This run uses the IHP SG13G2 PDK with a modified .lib file. The gates' delay, capacitance and power values were changed, so the results differ from those of the original IHP SG13G2. The other PDK files (.lef, .gds, wire RC) are unchanged.

**src/rtl/mux_arb_n.sv**
```systemverilog
// N-channel registered multiplexer with static select or round-robin arbitration.
// One-cycle latency; lock holds a round-robin grant while its request stays high.
module mux_arb_n #(
  parameter int unsigned SIGNAL_WIDTH = 8,
  parameter int unsigned NUM_CH       = 8,
  parameter int unsigned SEL_WIDTH    = 3,
  parameter int unsigned ARB_MODE     = 0
) (
  input  logic                           clk,
  input  logic                           rst,
  input  logic [NUM_CH*SIGNAL_WIDTH-1:0] in_flat,
  input  logic [NUM_CH-1:0]              req,
  input  logic [SEL_WIDTH-1:0]           selector,
  input  logic                           en,
  input  logic                           lock,
  output logic [SIGNAL_WIDTH-1:0]        out,
  output logic                           out_valid,
  output logic [NUM_CH-1:0]              grant,
  output logic [SEL_WIDTH-1:0]           grant_idx
);

  typedef enum logic [2:0] {
    D_HOLD,
    D_SELECT,
    D_BAD_SEL,
    D_LOCKED,
    D_ARBITRATE,
    D_IDLE
  } decision_e;

  decision_e                decision;
  logic [SIGNAL_WIDTH-1:0]  ch [NUM_CH];
  logic [SEL_WIDTH-1:0]     ptr;
  logic [SEL_WIDTH-1:0]     ptr_nxt;
  logic [SEL_WIDTH-1:0]     pick;
  logic [SEL_WIDTH-1:0]     cand;
  logic [SEL_WIDTH-1:0]     rr_win;
  logic                     rr_found;
  logic [SIGNAL_WIDTH-1:0]  out_nxt;
  logic                     valid_nxt;
  logic [NUM_CH-1:0]        grant_nxt;
  logic [SEL_WIDTH-1:0]     idx_nxt;

  for (genvar k = 0; k < NUM_CH; k++) begin : g_unpack
    assign ch[k] = in_flat[k*SIGNAL_WIDTH +: SIGNAL_WIDTH];
  end

  // Rotating-priority search: starts just after the last winner, ends on it.
  always_comb begin
    rr_found = 1'b0;
    rr_win   = ptr;
    cand     = '0;
    for (int unsigned i = 1; i <= NUM_CH; i++) begin
      cand = SEL_WIDTH'((32'(ptr) + i) % NUM_CH);
      if (!rr_found && req[cand]) begin
        rr_found = 1'b1;
        rr_win   = cand;
      end
    end
  end

  // Per-cycle decision and the next register values it implies.
  always_comb begin
    decision  = D_HOLD;
    pick      = grant_idx;
    out_nxt   = out;
    valid_nxt = 1'b0;
    grant_nxt = '0;
    idx_nxt   = grant_idx;
    ptr_nxt   = ptr;

    if (!en) begin
      decision = D_HOLD;
    end else if (ARB_MODE == 0) begin
      pick     = selector;
      decision = (32'(selector) < NUM_CH) ? D_SELECT : D_BAD_SEL;
    end else if (lock && (grant != '0) && req[grant_idx]) begin
      decision = D_LOCKED;
      pick     = grant_idx;
    end else if (rr_found) begin
      decision = D_ARBITRATE;
      pick     = rr_win;
    end else begin
      decision = D_IDLE;
    end

    case (decision)
      D_SELECT: begin
        out_nxt   = ch[pick];
        valid_nxt = 1'b1;
        grant_nxt = NUM_CH'(1) << pick;
        idx_nxt   = pick;
      end
      D_BAD_SEL: begin
        out_nxt = '0;
      end
      D_LOCKED: begin
        out_nxt   = ch[pick];
        valid_nxt = 1'b1;
        grant_nxt = grant;
      end
      D_ARBITRATE: begin
        out_nxt   = ch[pick];
        valid_nxt = 1'b1;
        grant_nxt = NUM_CH'(1) << pick;
        idx_nxt   = pick;
        ptr_nxt   = pick;
      end
      default: ;
    endcase
  end

  always_ff @(posedge clk) begin
    if (rst) begin
      out       <= '0;
      out_valid <= 1'b0;
      grant     <= '0;
      grant_idx <= '0;
      ptr       <= SEL_WIDTH'(NUM_CH - 1);
    end else begin
      out       <= out_nxt;
      out_valid <= valid_nxt;
      grant     <= grant_nxt;
      grant_idx <= idx_nxt;
      ptr       <= ptr_nxt;
    end
  end

endmodule

```
**config.mk**
```make
export PLATFORM = ihp-sg13g2
export DESIGN_NAME = mux_arb_n
export DESIGN_NICKNAME = d
export VERILOG_FILES = /design/src/rtl/mux_arb_n.sv
export SDC_FILE = /design/constraint.sdc
export NUM_CORES = 1
export LEC_CHECK = 0
export BUFFER_PORTS_ARGS = -buffer_cell sg13g2_buf_2
export CORE_AREA = 18 18 96 99
export CTS_BUF_LIST = sg13g2_buf_16
export CTS_CLUSTER_SIZE = 5
export DETAILED_ROUTE_END_ITERATION = 10
export DIE_AREA = 0 0 114 117
export LIB_FILES = /design/modified/sg13g2_stdcell_typ_1p20V_25C.lib
export PLACE_DENSITY = 0.8
export SLEW_MARGIN = 20
export SYNTH_ARGS = -nofsm -noshare
export SYNTH_HDL_FRONTEND = slang
export SYNTH_SLANG_ARGS = --single-unit
```
**constraint.sdc**
```tcl
create_clock -name clk -period 2.57 [get_ports clk]
set_clock_uncertainty 0.2 [all_clocks]
set_input_delay 0.6425 -clock clk [delete_from_list [all_inputs] [get_ports clk]]
set_output_delay 0.6425 -clock clk [all_outputs]
set_load 0.01 [all_outputs]
```
**ihp-sg13g2_excerpts/config.mk**
```make
# From ihp-sg13g2/config.mk (excerpt)
# A value set with ?= is a default, which the design's own settings replace.
export DONT_USE_CELLS += \
sg13g2_lgcp_1 \
sg13g2_sighold \
sg13g2_slgcp_1 \
sg13g2_dfrbp_2
export MIN_ROUTING_LAYER    ?= Metal2
export MAX_ROUTING_LAYER    ?= Metal5
```
**ihp-sg13g2_excerpts/tech.lef**
```lef
# From ihp-sg13g2/lef/sg13g2_tech.lef (excerpt)
LAYER Metal1
  TYPE ROUTING ;
  DIRECTION HORIZONTAL ;
  PITCH 0.42 ;
  WIDTH 0.16 ;
END Metal1
LAYER Metal2
  TYPE ROUTING ;
  DIRECTION VERTICAL ;
  PITCH 0.48 ;
  WIDTH 0.20 ;
END Metal2
LAYER Metal3
  TYPE ROUTING ;
  DIRECTION HORIZONTAL ;
  PITCH 0.42 ;
  WIDTH 0.20 ;
END Metal3
LAYER Metal4
  TYPE ROUTING ;
  DIRECTION VERTICAL ;
  PITCH 0.48 ;
  WIDTH 0.20 ;
END Metal4
LAYER Metal5
  TYPE ROUTING ;
  DIRECTION HORIZONTAL ;
  PITCH 0.42 ;
  WIDTH 0.20 ;
END Metal5
# From ihp-sg13g2/lef/sg13g2_stdcell.lef (excerpt)
SITE CoreSite
  CLASS CORE ;
  SIZE 0.48 BY 3.78 ;
END CoreSite
```
**ihp-sg13g2_excerpts/setRC.tcl**
```tcl
# From ihp-sg13g2/setRC.tcl (excerpt)
# Resistance in kohm and capacitance in pF, per um of wire. Final timing uses extracted values instead.
set_layer_rc -layer Metal2 -resistance 2.53519E-03 -capacitance 1.69121E-04
set_layer_rc -layer Metal3 -resistance 1.54329E-03 -capacitance 1.82832E-04
set_layer_rc -layer Metal4 -resistance 6.31424E-04 -capacitance 1.66454E-04
set_layer_rc -layer Metal5 -resistance 6.84051E-04 -capacitance 8.57431E-05
set_wire_rc -signal -resistance 2.07259E-03 -capacitance 1.73072E-04
set_wire_rc -clock -resistance 2.48603E-03 -capacitance 1.44812E-04
```
**ihp-sg13g2_excerpts/modified/cells.lib**
```liberty
/* Modified .lib (not the original IHP SG13G2 values) */
/* An excerpt, not the whole library; the values are the modified ones that the flow read. It holds,
   for a selection of cell families, the type with the most total area after synthesis (run 1). It
   also covers part of the worst setup path after synthesis (run 1). Delay tables are given for some
   arcs of that path, cut to the rows and columns near its slews and loads. Of an arc's conditions,
   only those that set its delay on the path are kept. Further tables are examples, with their first
   few index points only. Other cells, attributes and tables are omitted. */
/* /design/modified/sg13g2_stdcell_typ_1p20V_25C.lib (modified) */
library (sg13g2_stdcell_typ_1p20V_25C) {
  delay_model : table_lookup;
  capacitive_load_unit (1,pf);
  leakage_power_unit : "1pW";
  time_unit : "1ns";
  voltage_unit : "1V";
  nom_voltage : 1.2;
  power_lut_template (POWER_7x7ds1) {
    variable_1 : input_transition_time;
    variable_2 : total_output_net_capacitance;
  }
  lu_table_template (TIMING_DELAY_7x7ds1) {
    variable_1 : input_net_transition;
    variable_2 : total_output_net_capacitance;
  }
  power_lut_template (passive_POWER_7x1ds1) {
    variable_1 : input_transition_time;
  }
  cell (sg13g2_a221oi_1) {
    area : 14.5152;
    cell_leakage_power : 200.477;
    pin (Y) {
      direction : "output";
      function : "!((A1*A2)+(B1*B2)+C1)";
      timing () {
        related_pin : "A2";
        timing_sense : negative_unate;
        timing_type : combinational;
        when : "(A1 * B1 * !B2 * !C1)";
        cell_rise (TIMING_DELAY_7x7ds1) {
          index_1 ("0.0966, 0.174");
          index_2 ("0.001, 0.0234");
          values ( \
            "0.282887, 0.664626", \
            "0.321955, 0.709122" \
          );
        }
      }
      timing () {
        related_pin : "A2";
        timing_sense : negative_unate;
        timing_type : combinational;
        when : "(A1 * !B1 * !B2 * !C1)";
        cell_fall (TIMING_DELAY_7x7ds1) {
          index_1 ("0.0966, 0.174");
          index_2 ("0.001, 0.0234, 0.039");
          values ( \
            "0.167947, 0.366056, 0.491036", \
            "0.212941, 0.429542, 0.558186" \
          );
        }
      }
      internal_power () {
        related_pin : "C1";
        rise_power (POWER_7x7ds1) {
          index_1 ("0.0186, 0.0966, 0.174");
          index_2 ("0.001, 0.0234");
          values ( \
            "0.00390789, 0.00423555", \
            "0.00375765, 0.00398495", \
            "0.00389879, 0.00399014" \
          );
        }
      }
    }
    pin (A1) {
      direction : "input";
      capacitance : 0.00284789;
    }
    pin (A2) {
      direction : "input";
      capacitance : 0.00288237;
    }
    pin (B1) {
      direction : "input";
      capacitance : 0.00280755;
    }
    pin (B2) {
      direction : "input";
      capacitance : 0.00289977;
    }
    pin (C1) {
      direction : "input";
      capacitance : 0.00274166;
    }
  }
  cell (sg13g2_and2_1) {
    area : 9.072;
    cell_leakage_power : 334.392;
    pin (X) {
      direction : "output";
      function : "(A*B)";
      timing () {
        related_pin : "A";
        timing_sense : positive_unate;
        timing_type : combinational;
        cell_rise (TIMING_DELAY_7x7ds1) {
          index_1 ("0.0186, 0.0966");
          index_2 ("0.001, 0.0234, 0.039");
          values ( \
            "0.113369, 0.23099, 0.305722", \
            "0.168413, 0.287699, 0.362301" \
          );
        }
      }
    }
    pin (A) {
      direction : "input";
      capacitance : 0.00266969;
    }
    pin (B) {
      direction : "input";
      capacitance : 0.00266293;
    }
  }
  cell (sg13g2_buf_1) {
    area : 7.2576;
    cell_leakage_power : 255.935;
    pin (X) {
      direction : "output";
      function : "A";
    }
    pin (A) {
      direction : "input";
      capacitance : 0.00199178;
    }
  }
  cell (sg13g2_buf_16) {
    area : 45.36;
    pin (X) {
      direction : "output";
      function : "A";
      timing () {
        related_pin : "A";
        timing_sense : positive_unate;
        timing_type : combinational;
        cell_fall (TIMING_DELAY_7x7ds1) {
          index_1 ("0.0186, 0.0966");
          index_2 ("0.001, 0.3744");
          values ( \
            "0.0713289, 0.146403", \
            "0.113177, 0.189713" \
          );
        }
      }
    }
    pin (A) {
      direction : "input";
      capacitance : 0.0150039;
    }
  }
  cell (sg13g2_dfrbpq_1) {
    area : 48.9888;
    cell_leakage_power : 1184.4;
    pin (Q) {
      direction : "output";
      function : "IQ";
      timing () {
        related_pin : "CLK";
        timing_sense : non_unate;
        timing_type : rising_edge;
        cell_rise (TIMING_DELAY_7x7ds1) {
          index_1 ("0.0186, 0.0966, 0.174");
          index_2 ("0.001, 0.0234");
          values ( \
            "0.187574, 0.265867", \
            "0.23266, 0.311642", \
            "0.263462, 0.3423" \
          );
        }
      }
    }
    pin (CLK) {
      direction : "input";
      capacitance : 0.00246502;
      internal_power () {
        rise_power (passive_POWER_7x1ds1) {
          index_1 ("0.0186, 0.0966, 0.174");
          values ( \
            "0.0128143, 0.0123662, 0.0123968" \
          );
        }
      }
    }
    pin (D) {
      direction : "input";
      capacitance : 0.00126346;
    }
    pin (RESET_B) {
      direction : "input";
      capacitance : 0.00452713;
    }
    ff (IQ,IQN) {
      clear : "RESET_B'";
      clocked_on : "CLK";
      next_state : "D";
    }
  }
  cell (sg13g2_inv_1) {
    area : 5.4432;
    cell_leakage_power : 137.347;
    pin (Y) {
      direction : "output";
      function : "!(A)";
      timing () {
        related_pin : "A";
        timing_sense : negative_unate;
        timing_type : combinational;
        cell_rise (TIMING_DELAY_7x7ds1) {
          index_1 ("0.0186, 0.0966, 0.174");
          index_2 ("0.001, 0.0234, 0.039");
          values ( \
            "0.0287906, 0.118856, 0.179392", \
            "0.0557668, 0.178331, 0.241279", \
            "0.069243, 0.225442, 0.295732" \
          );
        }
      }
    }
    pin (A) {
      direction : "input";
      capacitance : 0.00332624;
    }
  }
  cell (sg13g2_mux4_1) {
    area : 38.1024;
    cell_leakage_power : 874.153;
    pin (X) {
      direction : "output";
      function : "(A0*(!S0*!S1))+(A1*(S0*!S1))+(A2*(!S0*S1))+(A3*(S0*S1))";
      timing () {
        related_pin : "A0";
        timing_sense : positive_unate;
        timing_type : combinational;
        cell_rise (TIMING_DELAY_7x7ds1) {
          index_1 ("0.0186, 0.0966, 0.174");
          index_2 ("0.001, 0.0234");
          values ( \
            "0.159492, 0.251923", \
            "0.197717, 0.290305", \
            "0.229683, 0.323371" \
          );
        }
      }
      internal_power () {
        related_pin : "S1";
        rise_power (POWER_7x7ds1) {
          index_1 ("0.0186, 0.0966");
          index_2 ("0.001, 0.0234");
          values ( \
            "0.0130882, 0.0136148", \
            "0.0136046, 0.0142424" \
          );
        }
      }
    }
    pin (A0) {
      direction : "input";
      capacitance : 0.00242069;
    }
    pin (A1) {
      direction : "input";
      capacitance : 0.00240097;
    }
    pin (A2) {
      direction : "input";
      capacitance : 0.00241951;
    }
    pin (A3) {
      direction : "input";
      capacitance : 0.00247324;
    }
    pin (S0) {
      direction : "input";
      capacitance : 0.00717644;
    }
    pin (S1) {
      direction : "input";
      capacitance : 0.0043657;
    }
  }
  cell (sg13g2_nand2_2) {
    area : 10.8864;
    pin (Y) {
      direction : "output";
      function : "!(A*B)";
      timing () {
        related_pin : "B";
        timing_sense : negative_unate;
        timing_type : combinational;
        cell_rise (TIMING_DELAY_7x7ds1) {
          index_1 ("0.0966, 0.174, 0.3294");
          index_2 ("0.001, 0.0468");
          values ( \
            "0.0819381, 0.224287", \
            "0.102815, 0.282317", \
            "0.130469, 0.373481" \
          );
        }
      }
    }
    pin (A) {
      direction : "input";
      capacitance : 0.00520021;
    }
    pin (B) {
      direction : "input";
      capacitance : 0.00531321;
    }
  }
  cell (sg13g2_nand2b_1) {
    area : 9.072;
    cell_leakage_power : 317.686;
    pin (Y) {
      direction : "output";
      function : "!(!A_N*B)";
    }
    pin (A_N) {
      direction : "input";
      capacitance : 0.00208523;
    }
    pin (B) {
      direction : "input";
      capacitance : 0.00281359;
    }
  }
  cell (sg13g2_nand3b_1) {
    area : 12.7008;
    pin (Y) {
      direction : "output";
      function : "!(!A_N*B*C)";
      timing () {
        related_pin : "A_N";
        timing_sense : positive_unate;
        timing_type : combinational;
        cell_fall (TIMING_DELAY_7x7ds1) {
          index_1 ("0.0186, 0.0966, 0.174");
          index_2 ("0.001, 0.0234");
          values ( \
            "0.127929, 0.359616", \
            "0.180951, 0.41267", \
            "0.213582, 0.445425" \
          );
        }
      }
    }
    pin (A_N) {
      direction : "input";
      capacitance : 0.00206698;
    }
    pin (B) {
      direction : "input";
      capacitance : 0.00276497;
    }
    pin (C) {
      direction : "input";
      capacitance : 0.00278055;
    }
  }
  cell (sg13g2_nor3_1) {
    area : 9.072;
    cell_leakage_power : 159.741;
    pin (Y) {
      direction : "output";
      function : "!(A+B+C)";
      timing () {
        related_pin : "A";
        timing_sense : negative_unate;
        timing_type : combinational;
        cell_rise (TIMING_DELAY_7x7ds1) {
          index_1 ("0.0186, 0.0966");
          index_2 ("0.001, 0.0234");
          values ( \
            "0.0997966, 0.358283", \
            "0.133042, 0.393879" \
          );
        }
      }
    }
    pin (A) {
      direction : "input";
      capacitance : 0.00234856;
    }
    pin (B) {
      direction : "input";
      capacitance : 0.00235736;
    }
    pin (C) {
      direction : "input";
      capacitance : 0.00226103;
    }
  }
  cell (sg13g2_o21ai_1) {
    area : 9.072;
    cell_leakage_power : 169.698;
    pin (Y) {
      direction : "output";
      function : "!((A1+A2)*B1)";
      timing () {
        related_pin : "A1";
        timing_sense : negative_unate;
        timing_type : combinational;
        cell_rise (TIMING_DELAY_7x7ds1) {
          index_1 ("0.0186, 0.0966, 0.174");
          index_2 ("0.001, 0.0234, 0.039");
          values ( \
            "0.0882308, 0.295188, 0.436899", \
            "0.12586, 0.337962, 0.480047", \
            "0.150327, 0.37457, 0.517175" \
          );
        }
      }
    }
    pin (A1) {
      direction : "input";
      capacitance : 0.00350641;
    }
    pin (A2) {
      direction : "input";
      capacitance : 0.00347422;
    }
    pin (B1) {
      direction : "input";
      capacitance : 0.00333802;
    }
  }
  cell (sg13g2_or2_1) {
    area : 9.072;
    cell_leakage_power : 235.535;
    pin (X) {
      direction : "output";
      function : "(A+B)";
      timing () {
        related_pin : "A";
        timing_sense : positive_unate;
        timing_type : combinational;
        cell_rise (TIMING_DELAY_7x7ds1) {
          index_1 ("0.0966, 0.174, 0.3294");
          index_2 ("0.001, 0.0234");
          values ( \
            "0.187061, 0.320056", \
            "0.234994, 0.369728", \
            "0.304376, 0.442902" \
          );
        }
      }
    }
    pin (A) {
      direction : "input";
      capacitance : 0.00207375;
    }
    pin (B) {
      direction : "input";
      capacitance : 0.00192958;
    }
  }
  cell (sg13g2_tiehi) {
    area : 7.2576;
    cell_leakage_power : 80.7119;
    pin (L_HI) {
      direction : "output";
      function : "1";
    }
  }
}
```
(results with the modified .lib)
## Word-level counts from Yosys, hierarchy flattened

Cells that the tools add are included.

- Order comparisons: 1
- Equal/unequal tests: 4
- Shifts and indexed selects: 1
- Mux-type cells: 8
- Bitwise logic cells: 1
- Reduce and logical (&&, ||, !) cells: 3

Operators by type and width:

| operator | number |
|---|---|
| $pmux 8 s2 | 2 |
| $bmux 8 s3 | 1 |
| $mux 8 | 2 |
| $shl 1x3->8 const A | 1 |
| $eq 3x2->1 const B | 2 |
| $ge 4x4->1 const B | 1 |
| $not 3->4 | 1 |
| $eq 3x1->1 const B | 1 |
| $eq 3x3->1 const B | 1 |
| $mux 3 | 1 |
| $reduce_or 3->1 | 1 |
| $mux 1 | 2 |
| $reduce_bool 2->1 | 1 |
| $reduce_or 2->1 | 1 |

- Register bits: 20

## Longest topological paths before layout

Gate-level depths: netlist (run 1).

- Depth after elaboration: 6
- Mapped depth: 7
- Gate-level depth less buffers: 5

## Worst setup path after synthesis (run 1)

No wires, ideal clock.

- Path kind: input -> register
- Start: input port en
- End: register out[1]
- Library setup time: 0.149 ns
- Data arrival time: 1.896 ns
- Path slack: 0.325 ns
- Cell stages on the path: 6
- Path buffers: 1
- Path through: buf_16 nand3b_1 nand2_2 a221oi_1 a221oi_1 or2_1

- Cells in the longest elaborated chain, start to end: 6

RTL lines:

| what | RTL line | text |
|---|---|---|
| start: declaration | 14 | `input logic en,` |
| $mux 3 | 72 | `if (!en) begin` |
| $not 3->4 (implied by the code) | 89, 98, 103 |  |
| $bmux 8 s3 | 89, 98, 103 |  |
| $mux 8 (implied by the code) (2 in a row) | 89, 98, 103 |  |
| $pmux 8 s2 | 87 | `case (decision)` |
| end signal: assignment | 121 | `out <= out_nxt;` |
| end: declaration | 16 | `output logic [SIGNAL_WIDTH-1:0] out,` |

Several ways; a longest one is shown, not always the timed one. The select of a mux whose other input is x is not followed.
A chain may end at the register's enable or synchronous reset.

## Worst setup path after layout (run 1)

- Start: input port en
- End: register out[5]

Same word-level chain as after synthesis.

## The excerpt's cells in the synthesized netlist (run 1)

Cells by type:

| cell | number | area of all instances (um^2) |
|---|---|---|
| dfrbpq_1 | 20 | 979.8 |
| mux4_1 | 5 | 190.5 |
| a221oi_1 | 12 | 174.2 |
| nand2b_1 | 12 | 108.9 |
| nor3_1 | 11 | 99.8 |
| buf_1 | 7 | 50.8 |
| inv_1 | 9 | 49.0 |
| buf_16 | 1 | 45.4 |
| or2_1 | 4 | 36.3 |
| and2_1 | 2 | 18.1 |
| nand3b_1 | 1 | 12.7 |
| nand2_2 | 1 | 10.9 |
| o21ai_1 | 1 | 9.1 |
| tiehi | 1 | 7.3 |
| types not in the excerpt (15) | 84 | 894.0 |
| all cells | 171 | 2686.6 |

## Slew, load and delay along the worst setup path after synthesis (run 1)

No wires, ideal clock.

- Path kind: input -> register
- Input arrival: 0.6425 ns

Arcs:

| cell | arc | edges | input slew (ns) | output load (pF) | cell delay (ns) |
|---|---|---|---|---|---|
| buf_16 | A -> X | fall -> fall | 0.0000 | 0.0230 | 0.0658 |
| nand3b_1 | A_N -> Y | fall -> fall | 0.0222 | 0.0111 | 0.2346 |
| nand2_2 | B -> Y | fall -> rise | 0.2008 | 0.0175 | 0.1761 |
| a221oi_1 | A2 -> Y | rise -> fall | 0.1347 | 0.0028 | 0.2071 |
| a221oi_1 | A2 -> Y | fall -> rise | 0.1461 | 0.0021 | 0.3262 |
| or2_1 | A -> X | rise -> rise | 0.1908 | 0.0012 | 0.2440 |

- Data arrival time: 1.8963 ns
- Required time: 2.2210 ns
- Path slack: 0.3247 ns

(results with the modified .lib)
==> results of run 1 <==
==> flip-flops by register name, summed over array words and instances (netlist names) <==
signal and flops:
grant 8, grant_idx 3, out 8, out_valid 1
==> worst max-delay path, stage by stage <==
cell	delay, ps
buf_2	100
buf_8	110
nand2_1	210
a21o_1	320
a22oi_1	200
a221oi_1	300
or2_1	320
==> power groups by stage <==
| stage | registers [mW] | logic [mW] | clock network [mW] |
|---|---|---|---|
| 3_3_place_gp | 0.520 | 0.176 | 0 |
| 2_1_floorplan | 0.522 | 0.102 | 0 |
| 6_report | 0.517 | 0.181 | 0.414 |
| 4_1_cts | 0.516 | 0.180 | 0.416 |
| 5_1_grt | 0.517 | 0.195 | 0.431 |
| 3_5_place_dp | 0.520 | 0.179 | 0 |
==> final timing paths <==
| path | end | start | cells after the start | slack, ps |
|---|---|---|---|---|
| worst max register to register | out[5] | grant_idx[1] | 6 | 360 |
| worst min register to register | out[3] | out[3] | 2 | 190 |
| worst min-delay path | out[3] | out[3] | 2 | 190 |
| worst max-delay path | out[5] | en | 7 | 170 |
==> routing by layer <==
metal | track usage (%) | wire, um
Metal5 | 0 | 0
Metal4 | 0.0347 | 162
Metal3 | 12.9 | 3680
Metal2 | 19.9 | 4110
==> layout by cell type (no fill, tap or decap), drive strengths merged <==
cell type,n
buf,128
dfrbpq,20
tiehi,20
a22oi,14
nand2b,13
a221oi,12
nor3,12
a21o,11
nor2,11
nand2,11
inv,9
a21oi,9
mux2,7
mux4,5
nor2b,5
nor4,5
or2,4
nand3,3
and2,2
nand3b,1
nand4,1
o21ai,1
==> area by class of cell <==
class / instances / area, sq um / area share [%]
Tie cell: 20 / 145 / 3.66
Multi-Input combinational cell: 127 / 1490 / 37.5
Sequential cell: 20 / 980 / 24.7
Timing Repair Buffer: 123 / 1070 / 27.1
Clock buffer: 5 / 227 / 5.73
Inverter: 9 / 49.0 / 1.24
==> logic make-up (layout without fill, tap and decap cells) <==
group | Yosys count | count (layout) | synth area share (%)
buf+inv | 23 | 137 | 7.97
mux | 12 | 12 | 11.8
flops | 20 | 20 | 36.5
other cells | 1 | 20 | 0.270
simple gates | 68 | 68 | 22.8
compound gates | 47 | 47 | 20.7
==> results.toml, run 1 <==
[outcome]
status = "complete, no violations"

[drt]
wire_per_inst_um = 26.2
drt_iter0_drc = 122
drc_errors = 0
viasPerCell = 5.54
firstDrtPassIters = 4
via_count = 1684
final_antenna_net_count = 0
wirelength_mm = 7.95

[layout]
final_core_util_pct = 64.2
nFillCells = 337
final_nets = 385
areaGrowthSynthToFinish_pct = 47.4
stdcell_area_sq_mm = 0.00396
layout.cells.non_filler = 304
drive_above_1_share_pct = 33.2
antenna_cells = 0

[synth]
ys_seq_area_share_pct = 36.5
yosysUniqueCellTypes = 29
synth_ff_type = "dfrbpq_1"
synth.largest_area_cell = "dfrbpq_1"
ys_top_cells_by_count = "dfrbpq_1, a22oi_1, a221oi_1, nand2b_1"
avgSynthCellArea_sq_um = 15.7
syn_area_sq_mm = 0.00269
synth_most_common_cell = "dfrbpq_1"
ys_top_cells_by_area = "dfrbpq_1, mux4_1, a221oi_1"
synth_top_area_share_pct = 36.5
synth-seq-cells = 20
synth_cells = 171
synth_warnings = 1

[clocking]
root_buffer = "buf_16"
numCtsBuffers = 5
cts_hold_buffers = 0
cts_resized = 0
cts_tree = "done"
insertion_delay_ps = 150
clk_pin_slew_ps = 20
cts_sinks = 20
clockBufferDepth = 2
cts.htree.levels = 2
post-cts-setup-buffers = 0

[floorplanning]
die_h_um = 117
dieWidth_um = 114
placementRows = 21
n_tap_cell = 0
start_util_pct = 43.5
core_sq_mm = 0.00617
dieArea_sq_mm = 0.0133
io_pins = 99

[global_routing]
grt_usage_pct = 8.05
antenna_found_initial = 0
grt_pass1_wl_mm = 11.7
grt_pass1_vias = 1743
grt_overflow = 0
grt_max_degree = 9

[timing]
finalCriticalPeriod_ps = 2400
rsz0062_at_grt = "no"
fmax_mhz = 417
fin_hold_ws_ps = 187
slew_headroom_pct = 87.3
drv_fanout = 0
hold_violations = 0
fin_crit_sh_pct = 93.4
setup_tns_ps = 0
slew_viol_final = 0
finalSetupViolations = 0
layout_setup_ws_ps = 170
tightest_slew_ps = 319

[run]
drv_cap = 0

[setup_path]
arrival_ps = 2200
cp-start-kind = "input port"
path_class = "input port to flip-flop"
cp.required_ps = 2370
worstPathMaxFanout = 8
cp-end-kind = "flip-flop"

[power_and_ir_drop]
pwr_density_cell_mw_per_mm2 = 281
pwr-share-seq_pct = 46.5
total_power_mw = 1.11
p_int_mw = 0.942
pwr-share-comb_pct = 16.3
power_frac_clock_pct = 37.2
p_switching_mw = 0.169
netSwitchingFraction_pct = 15.2
ir_drop_uv = 4430
leakagePower_nw = 267

[place]
placed_cell_area_sq_mm = 0.00373
portBuffers = 89
dp.cells = 299
dp_hpwl_mm = 6.77
dp_slack_ps = 34.9
gp_congestion = 0.520

[worst_hold_path]
hp-class = "flip-flop to flip-flop"
Power figures use the tool's default switching activity.
==> run 2, diff against run 1 <==
clock period = 2.4 ns   (was 2.57 ns; I/O delays follow)
(results with the modified .lib)
==> run 2 against run 1 <==
Clock power increased by 6.0%. Total power grew 6.9%. Largest cell class unchanged. First-iteration DRC count fell by 25%. Core utilization grew 0.59 points. Non-clock buffer count increased by 5. Final area up 0.92%. Worst setup slack worse by 46 ps. Largest power group unchanged.
==> results.toml, run 2 (synthesis gave the netlist of run 1 again) <==
[layout]
final_nets = 390
final_cell_mix = "buf_2, buf_1, dfrbpq_1, tiehi, a22oi_1"
nFillCells = 319
multi_input_area_sq_mm = 0.00149
top_regs = "grant: 8 flops, out: 8 flops, grant_idx: 3 flops"
layout_commonest_cell = "buf_2"
seq_area_sq_um = 980
drive_above_1_share_pct = 32.7
antenna_cells = 0
areaGrowthSynthToFinish_pct = 48.8

[floorplanning]
dieArea_sq_mm = 0.0133
core_sq_mm = 0.00617
placementRows = 21
n_tap_cell = 0
start_util_pct = 43.5
io_pins = 99
die_h_um = 117
dieWidth_um = 114

[power_and_ir_drop]
pwr_density_cell_mw_per_mm2 = 297
total_power_mw = 1.19
leakagePower_nw = 271
ir_drop_uv = 2470

[clocking]
root_buffer = "buf_16"
clockBufferDepth = 2
numCtsBuffers = 5
clk_pin_slew_ps = 20
cts_hold_buffers = 0
cts_sinks = 20
cts.htree.levels = 2
insertion_delay_ps = 150
cts_tree = "done"

[global_routing]
grt_pass1_vias = 1787
grt_usage_pct = 8.27
grt_max_degree = 9
grt_pass1_wl_mm = 12.0
antenna_found_initial = 0
grt_overflow = 0

[drt]
firstDrtPassIters = 4
via_count = 1707
wire_per_inst_um = 26.0
drt_iter0_drc = 92
final_antenna_net_count = 0
drc_errors = 0
wirelength_mm = 8.04
viasPerCell = 5.52

[place]
dp_slack_ps = -68.8
portBuffers = 89
gp_congestion = 0.525
dp_hpwl_mm = 6.84

[timing]
layout_setup_ws_ps = 124
finalSetupViolations = 0
hold_violations = 0
fin_crit_sh_pct = 94.8
tightest_slew_ps = 325
finalCriticalPeriod_ps = 2280
rsz0062_at_grt = "no"
setup_tns_ps = 0
slew_headroom_pct = 87.0
drv_fanout = 0
fmax_mhz = 439
slew_viol_final = 0

[setup_path]
arrival_ps = 2070
cp.required_ps = 2200
worstPathMaxFanout = 8
cp-start-kind = "input port"
cp-end-kind = "flip-flop"
path_class = "input port to flip-flop"

[run]
drv_cap = 0

[outcome]
status = "complete, no violations"

[worst_hold_path]
hp-class = "flip-flop to flip-flop"
## run 2: cell count changes in the layout (fill, tap and decap cells not counted), sizes merged
cell  change
buf       +5
## run 2: final timing paths
path / slack (ps) / endpoint / cells past startpoint / start
worst max-delay path: 120 / out[5] / 7 / en
worst min-delay path: 180 / out[2] / 2 / out[2]
worst max register to register: 360 / out[5] / 6 / grant_idx[1]
worst min register to register: 180 / out[2] / 2 / out[2]
## run 2: layer usage
metal	vias to the layer above	track usage [%]	wire length, um
Metal5	-	0	0
Metal4	0	0	173
Metal3	39	13.1	3680
Metal2	755	20.7	4180
Metal1	913	-	-
## run 2: metrics by stage
step           instance area (sq um)  hold WS, ps  instances  utilization (%)
6_report                        4000          183        309             64.8
5_1_grt                         4000          216        309             64.8
4_1_cts                         3990          185        308             64.6
3_5_place_dp                    3760          176        303             60.9
3_3_place_gp                    3760          157        303             60.9
2_1_floorplan                   2830          179        190                -
## run 2: timing repair
action                     CTS  global route
resized for setup            0             1
setup buffers                0             1
setup endpoints to repair    0             2
## run 2: worst max-delay path: stages
cell and delay, ps:
buf_2 100, buf_8 110, nand2b_1 190, buf_2 190, a221oi_1 340, a221oi_1 250, or2_1 300
## run 2: power breakdown
group          internal, mW  total, mW  switching (mW)
sequential            0.548      0.553         0.00565
combinational         0.121      0.196          0.0752
clock                 0.342      0.439          0.0974
## run 2: layout make-up
class                           instances  share of cell area (%)
Clock buffer                            5                    5.67
Inverter                                9                    1.23
Multi-Input combinational cell        127                    37.2
Sequential cell                        20                    24.5
Tie cell                               20                    3.63
Timing Repair Buffer                  128                    27.8
==> run 3, diff against run 2 <==
BUFFER_PORTS_ARGS = -buffer_cell sg13g2_buf_4   (was -buffer_cell sg13g2_buf_2)
CELL_PAD_IN_SITES_DETAIL_PLACEMENT = 0   (was unset)
CELL_PAD_IN_SITES_GLOBAL_PLACEMENT = 1   (was unset)
CORE_AREA = 18 18 108 111   (was 18 18 96 99)
DIE_AREA = 0 0 126 129   (was 0 0 114 117)
PLACE_DENSITY = unset   (was 0.8)
PLACE_DENSITY_LB_ADDON = 0.1   (was unset)
(results with the modified .lib)
==> run 3 against run 2 <==
Non-clock buffer count rose by 1. Worst setup slack improved by 4.6 ps. First-iteration DRC count rose by 12%. Sequential cell count did not move. Die area rose by 22%. Combinational power rose by 17%. Fmax rose by 0.20%. Via count fell by 1.6%. Register-to-register slack barely moved. Largest power group unchanged. Hold slack barely moved. Clock power rose by 2%. Largest cell class is now non-clock buffers.
==> results.toml, run 3 (synthesis gave the netlist of run 1 again) <==
[drt]
wire_per_inst_um = 27.0
wirelength_mm = 8.38
wl_metal3_mm = 3.68
wl_metal4_um = 108
drc_errors = 0
wl_metal2_mm = 4.58
viasPerCell = 5.42
firstDrtPassIters = 4
via_count = 1679
drt_iter0_drc = 103
final_antenna_net_count = 0
top_layer_used = "Metal4"

[clocking]
clockBufferDepth = 2
cts.htree.levels = 2
numCtsBuffers = 5
root_buffer = "buf_16"
cts_sinks = 20
cts_hold_buffers = 0
clk_pin_slew_ps = 20
cts_tree = "done"
insertion_delay_ps = 150

[setup_path]
cp_slowest_stage_delay_ps = 310
cp-end-kind = "flip-flop"
r2r_setup_slack_ps = 370
crit_chain = "buf_4 -> buf_1 -> buf_2 -> nand2b_2 -> a21o_1 -> a22oi_1 -> a221oi_1 -> or2_1"
r2r_start = "grant_idx[0]"
rr_worst_depth = 5
crit-reg2reg-capture = "out[6]"
crit_start = "en"
arrival_ps = 2070
worstPathMaxFanout = 8
cp.required_ps = 2190
path_class = "input port to flip-flop"
cp_slowest_cell = "or2_1"
cp-start-kind = "input port"

[layout]
nFillCells = 491
top_regs = "grant: 8 flops, out: 8 flops, grant_idx: 3 flops"
drive_above_1_share_pct = 32.9
layout.cells.non_filler = 310
final_cell_mix = "buf_4, buf_1, dfrbpq_1, tiehi, a22oi_1"
final_nets = 391
multi_input_area_sq_mm = 0.00149
antenna_cells = 0
layout_commonest_cell = "buf_4"
areaGrowthSynthToFinish_pct = 66.6
seq_area_sq_um = 980

[timing]
slew_viol_final = 0
slew_headroom_pct = 88.8
layout_setup_ws_ps = 129
drv_fanout = 0
finalCriticalPeriod_ps = 2270
fin_hold_ws_ps = 183
finalSetupViolations = 0
rsz0062_at_grt = "no"
hold_violations = 0
tightest_slew_ps = 281
fmax_mhz = 440
fin_crit_sh_pct = 94.6

[place]
gp_congestion = 0.540
dp_slack_ps = -42.0
dp.cells = 304
portBuffers = 89
dp_hpwl_mm = 7.30

[run]
drv_cap = 0

[global_routing]
grt_pass1_vias = 1832
antenna_found_initial = 0
grt_max_degree = 9
grt_pass1_wl_mm = 12.5
grt_usage_pct = 7.29
grt_overflow = 0

[worst_hold_path]
min-delay-start = "out[3]"
hold_depth = 2
hold_path_end = "out[3]"
hp-class = "flip-flop to flip-flop"

[power_and_ir_drop]
total_power_mw = 1.23
pwr_density_cell_mw_per_mm2 = 275
leakagePower_nw = 416
ir_drop_uv = 1720

[floorplanning]
start_util_pct = 33.0
dieWidth_um = 126
die_h_um = 129
dieArea_sq_mm = 0.0163
io_pins = 99
n_tap_cell = 0
core_sq_mm = 0.00814
placementRows = 24

[outcome]
status = "complete, no violations"
run 3: changes by cell type in the layout (fill, tap and decap cells not counted):
cell   delta
buf_4    +89
buf_8     -1
buf_2    -87
run 3: area by class of cell:
class / count / share of cell area, %
inverters: 9 / 1.09
flip-flops and latches: 20 / 21.9
multi-input cells: 127 / 33.2
repair buffers: 129 / 35.5
tie cells: 20 / 3.24
clock buffers: 5 / 5.07
run 3: stage by stage:
| step | TNS (ps) | area, sq um | util (%) |
|---|---|---|---|
| 6_report | 0 | 4480 | 55.0 |
| 5_1_grt | 0 | 4480 | 55.0 |
| 2_1_floorplan | 0 | 2830 | - |
| 3_5_place_dp | -113 | 4240 | 52.0 |
| 4_1_cts | 0 | 4470 | 54.8 |
| 3_3_place_gp | -100 | 4240 | 52.0 |
run 3: what timing repair did:
action,4_1_cts,5_1_grt
gates resized for setup,0,1
setup buffers,0,1
endpoints found under the setup margin,0,2
run 3: worst max-delay path: cells and delay by family:
kind,cells,cell delay (ps)
simple gates,2,520
compound gates,3,630
buf+inv,3,310
run 3: how the worst max path moves through the flow:
stage	end	slack, ps	cells past startpoint
after floorplan	out[1]	200	6
after global placement	out[6]	-80	7
after detailed placement	out[6]	-40	7
after CTS	out[6]	120	7
after global routing	out[6]	9	8
final	out[6]	130	8
run 3: power breakdown:
part | internal (mW) | switching (mW)
clock | 0.342 | 0.103
combinational | 0.155 | 0.0742
sequential | 0.547 | 0.00685
total | 1.04 | 0.185
run 3: routing by layer:
layer   up-vias  GRT usage [%]
Metal2      740           18.6
Metal3       27           11.5
Metal5        -              0
Metal1      912              -
Metal4        0              0
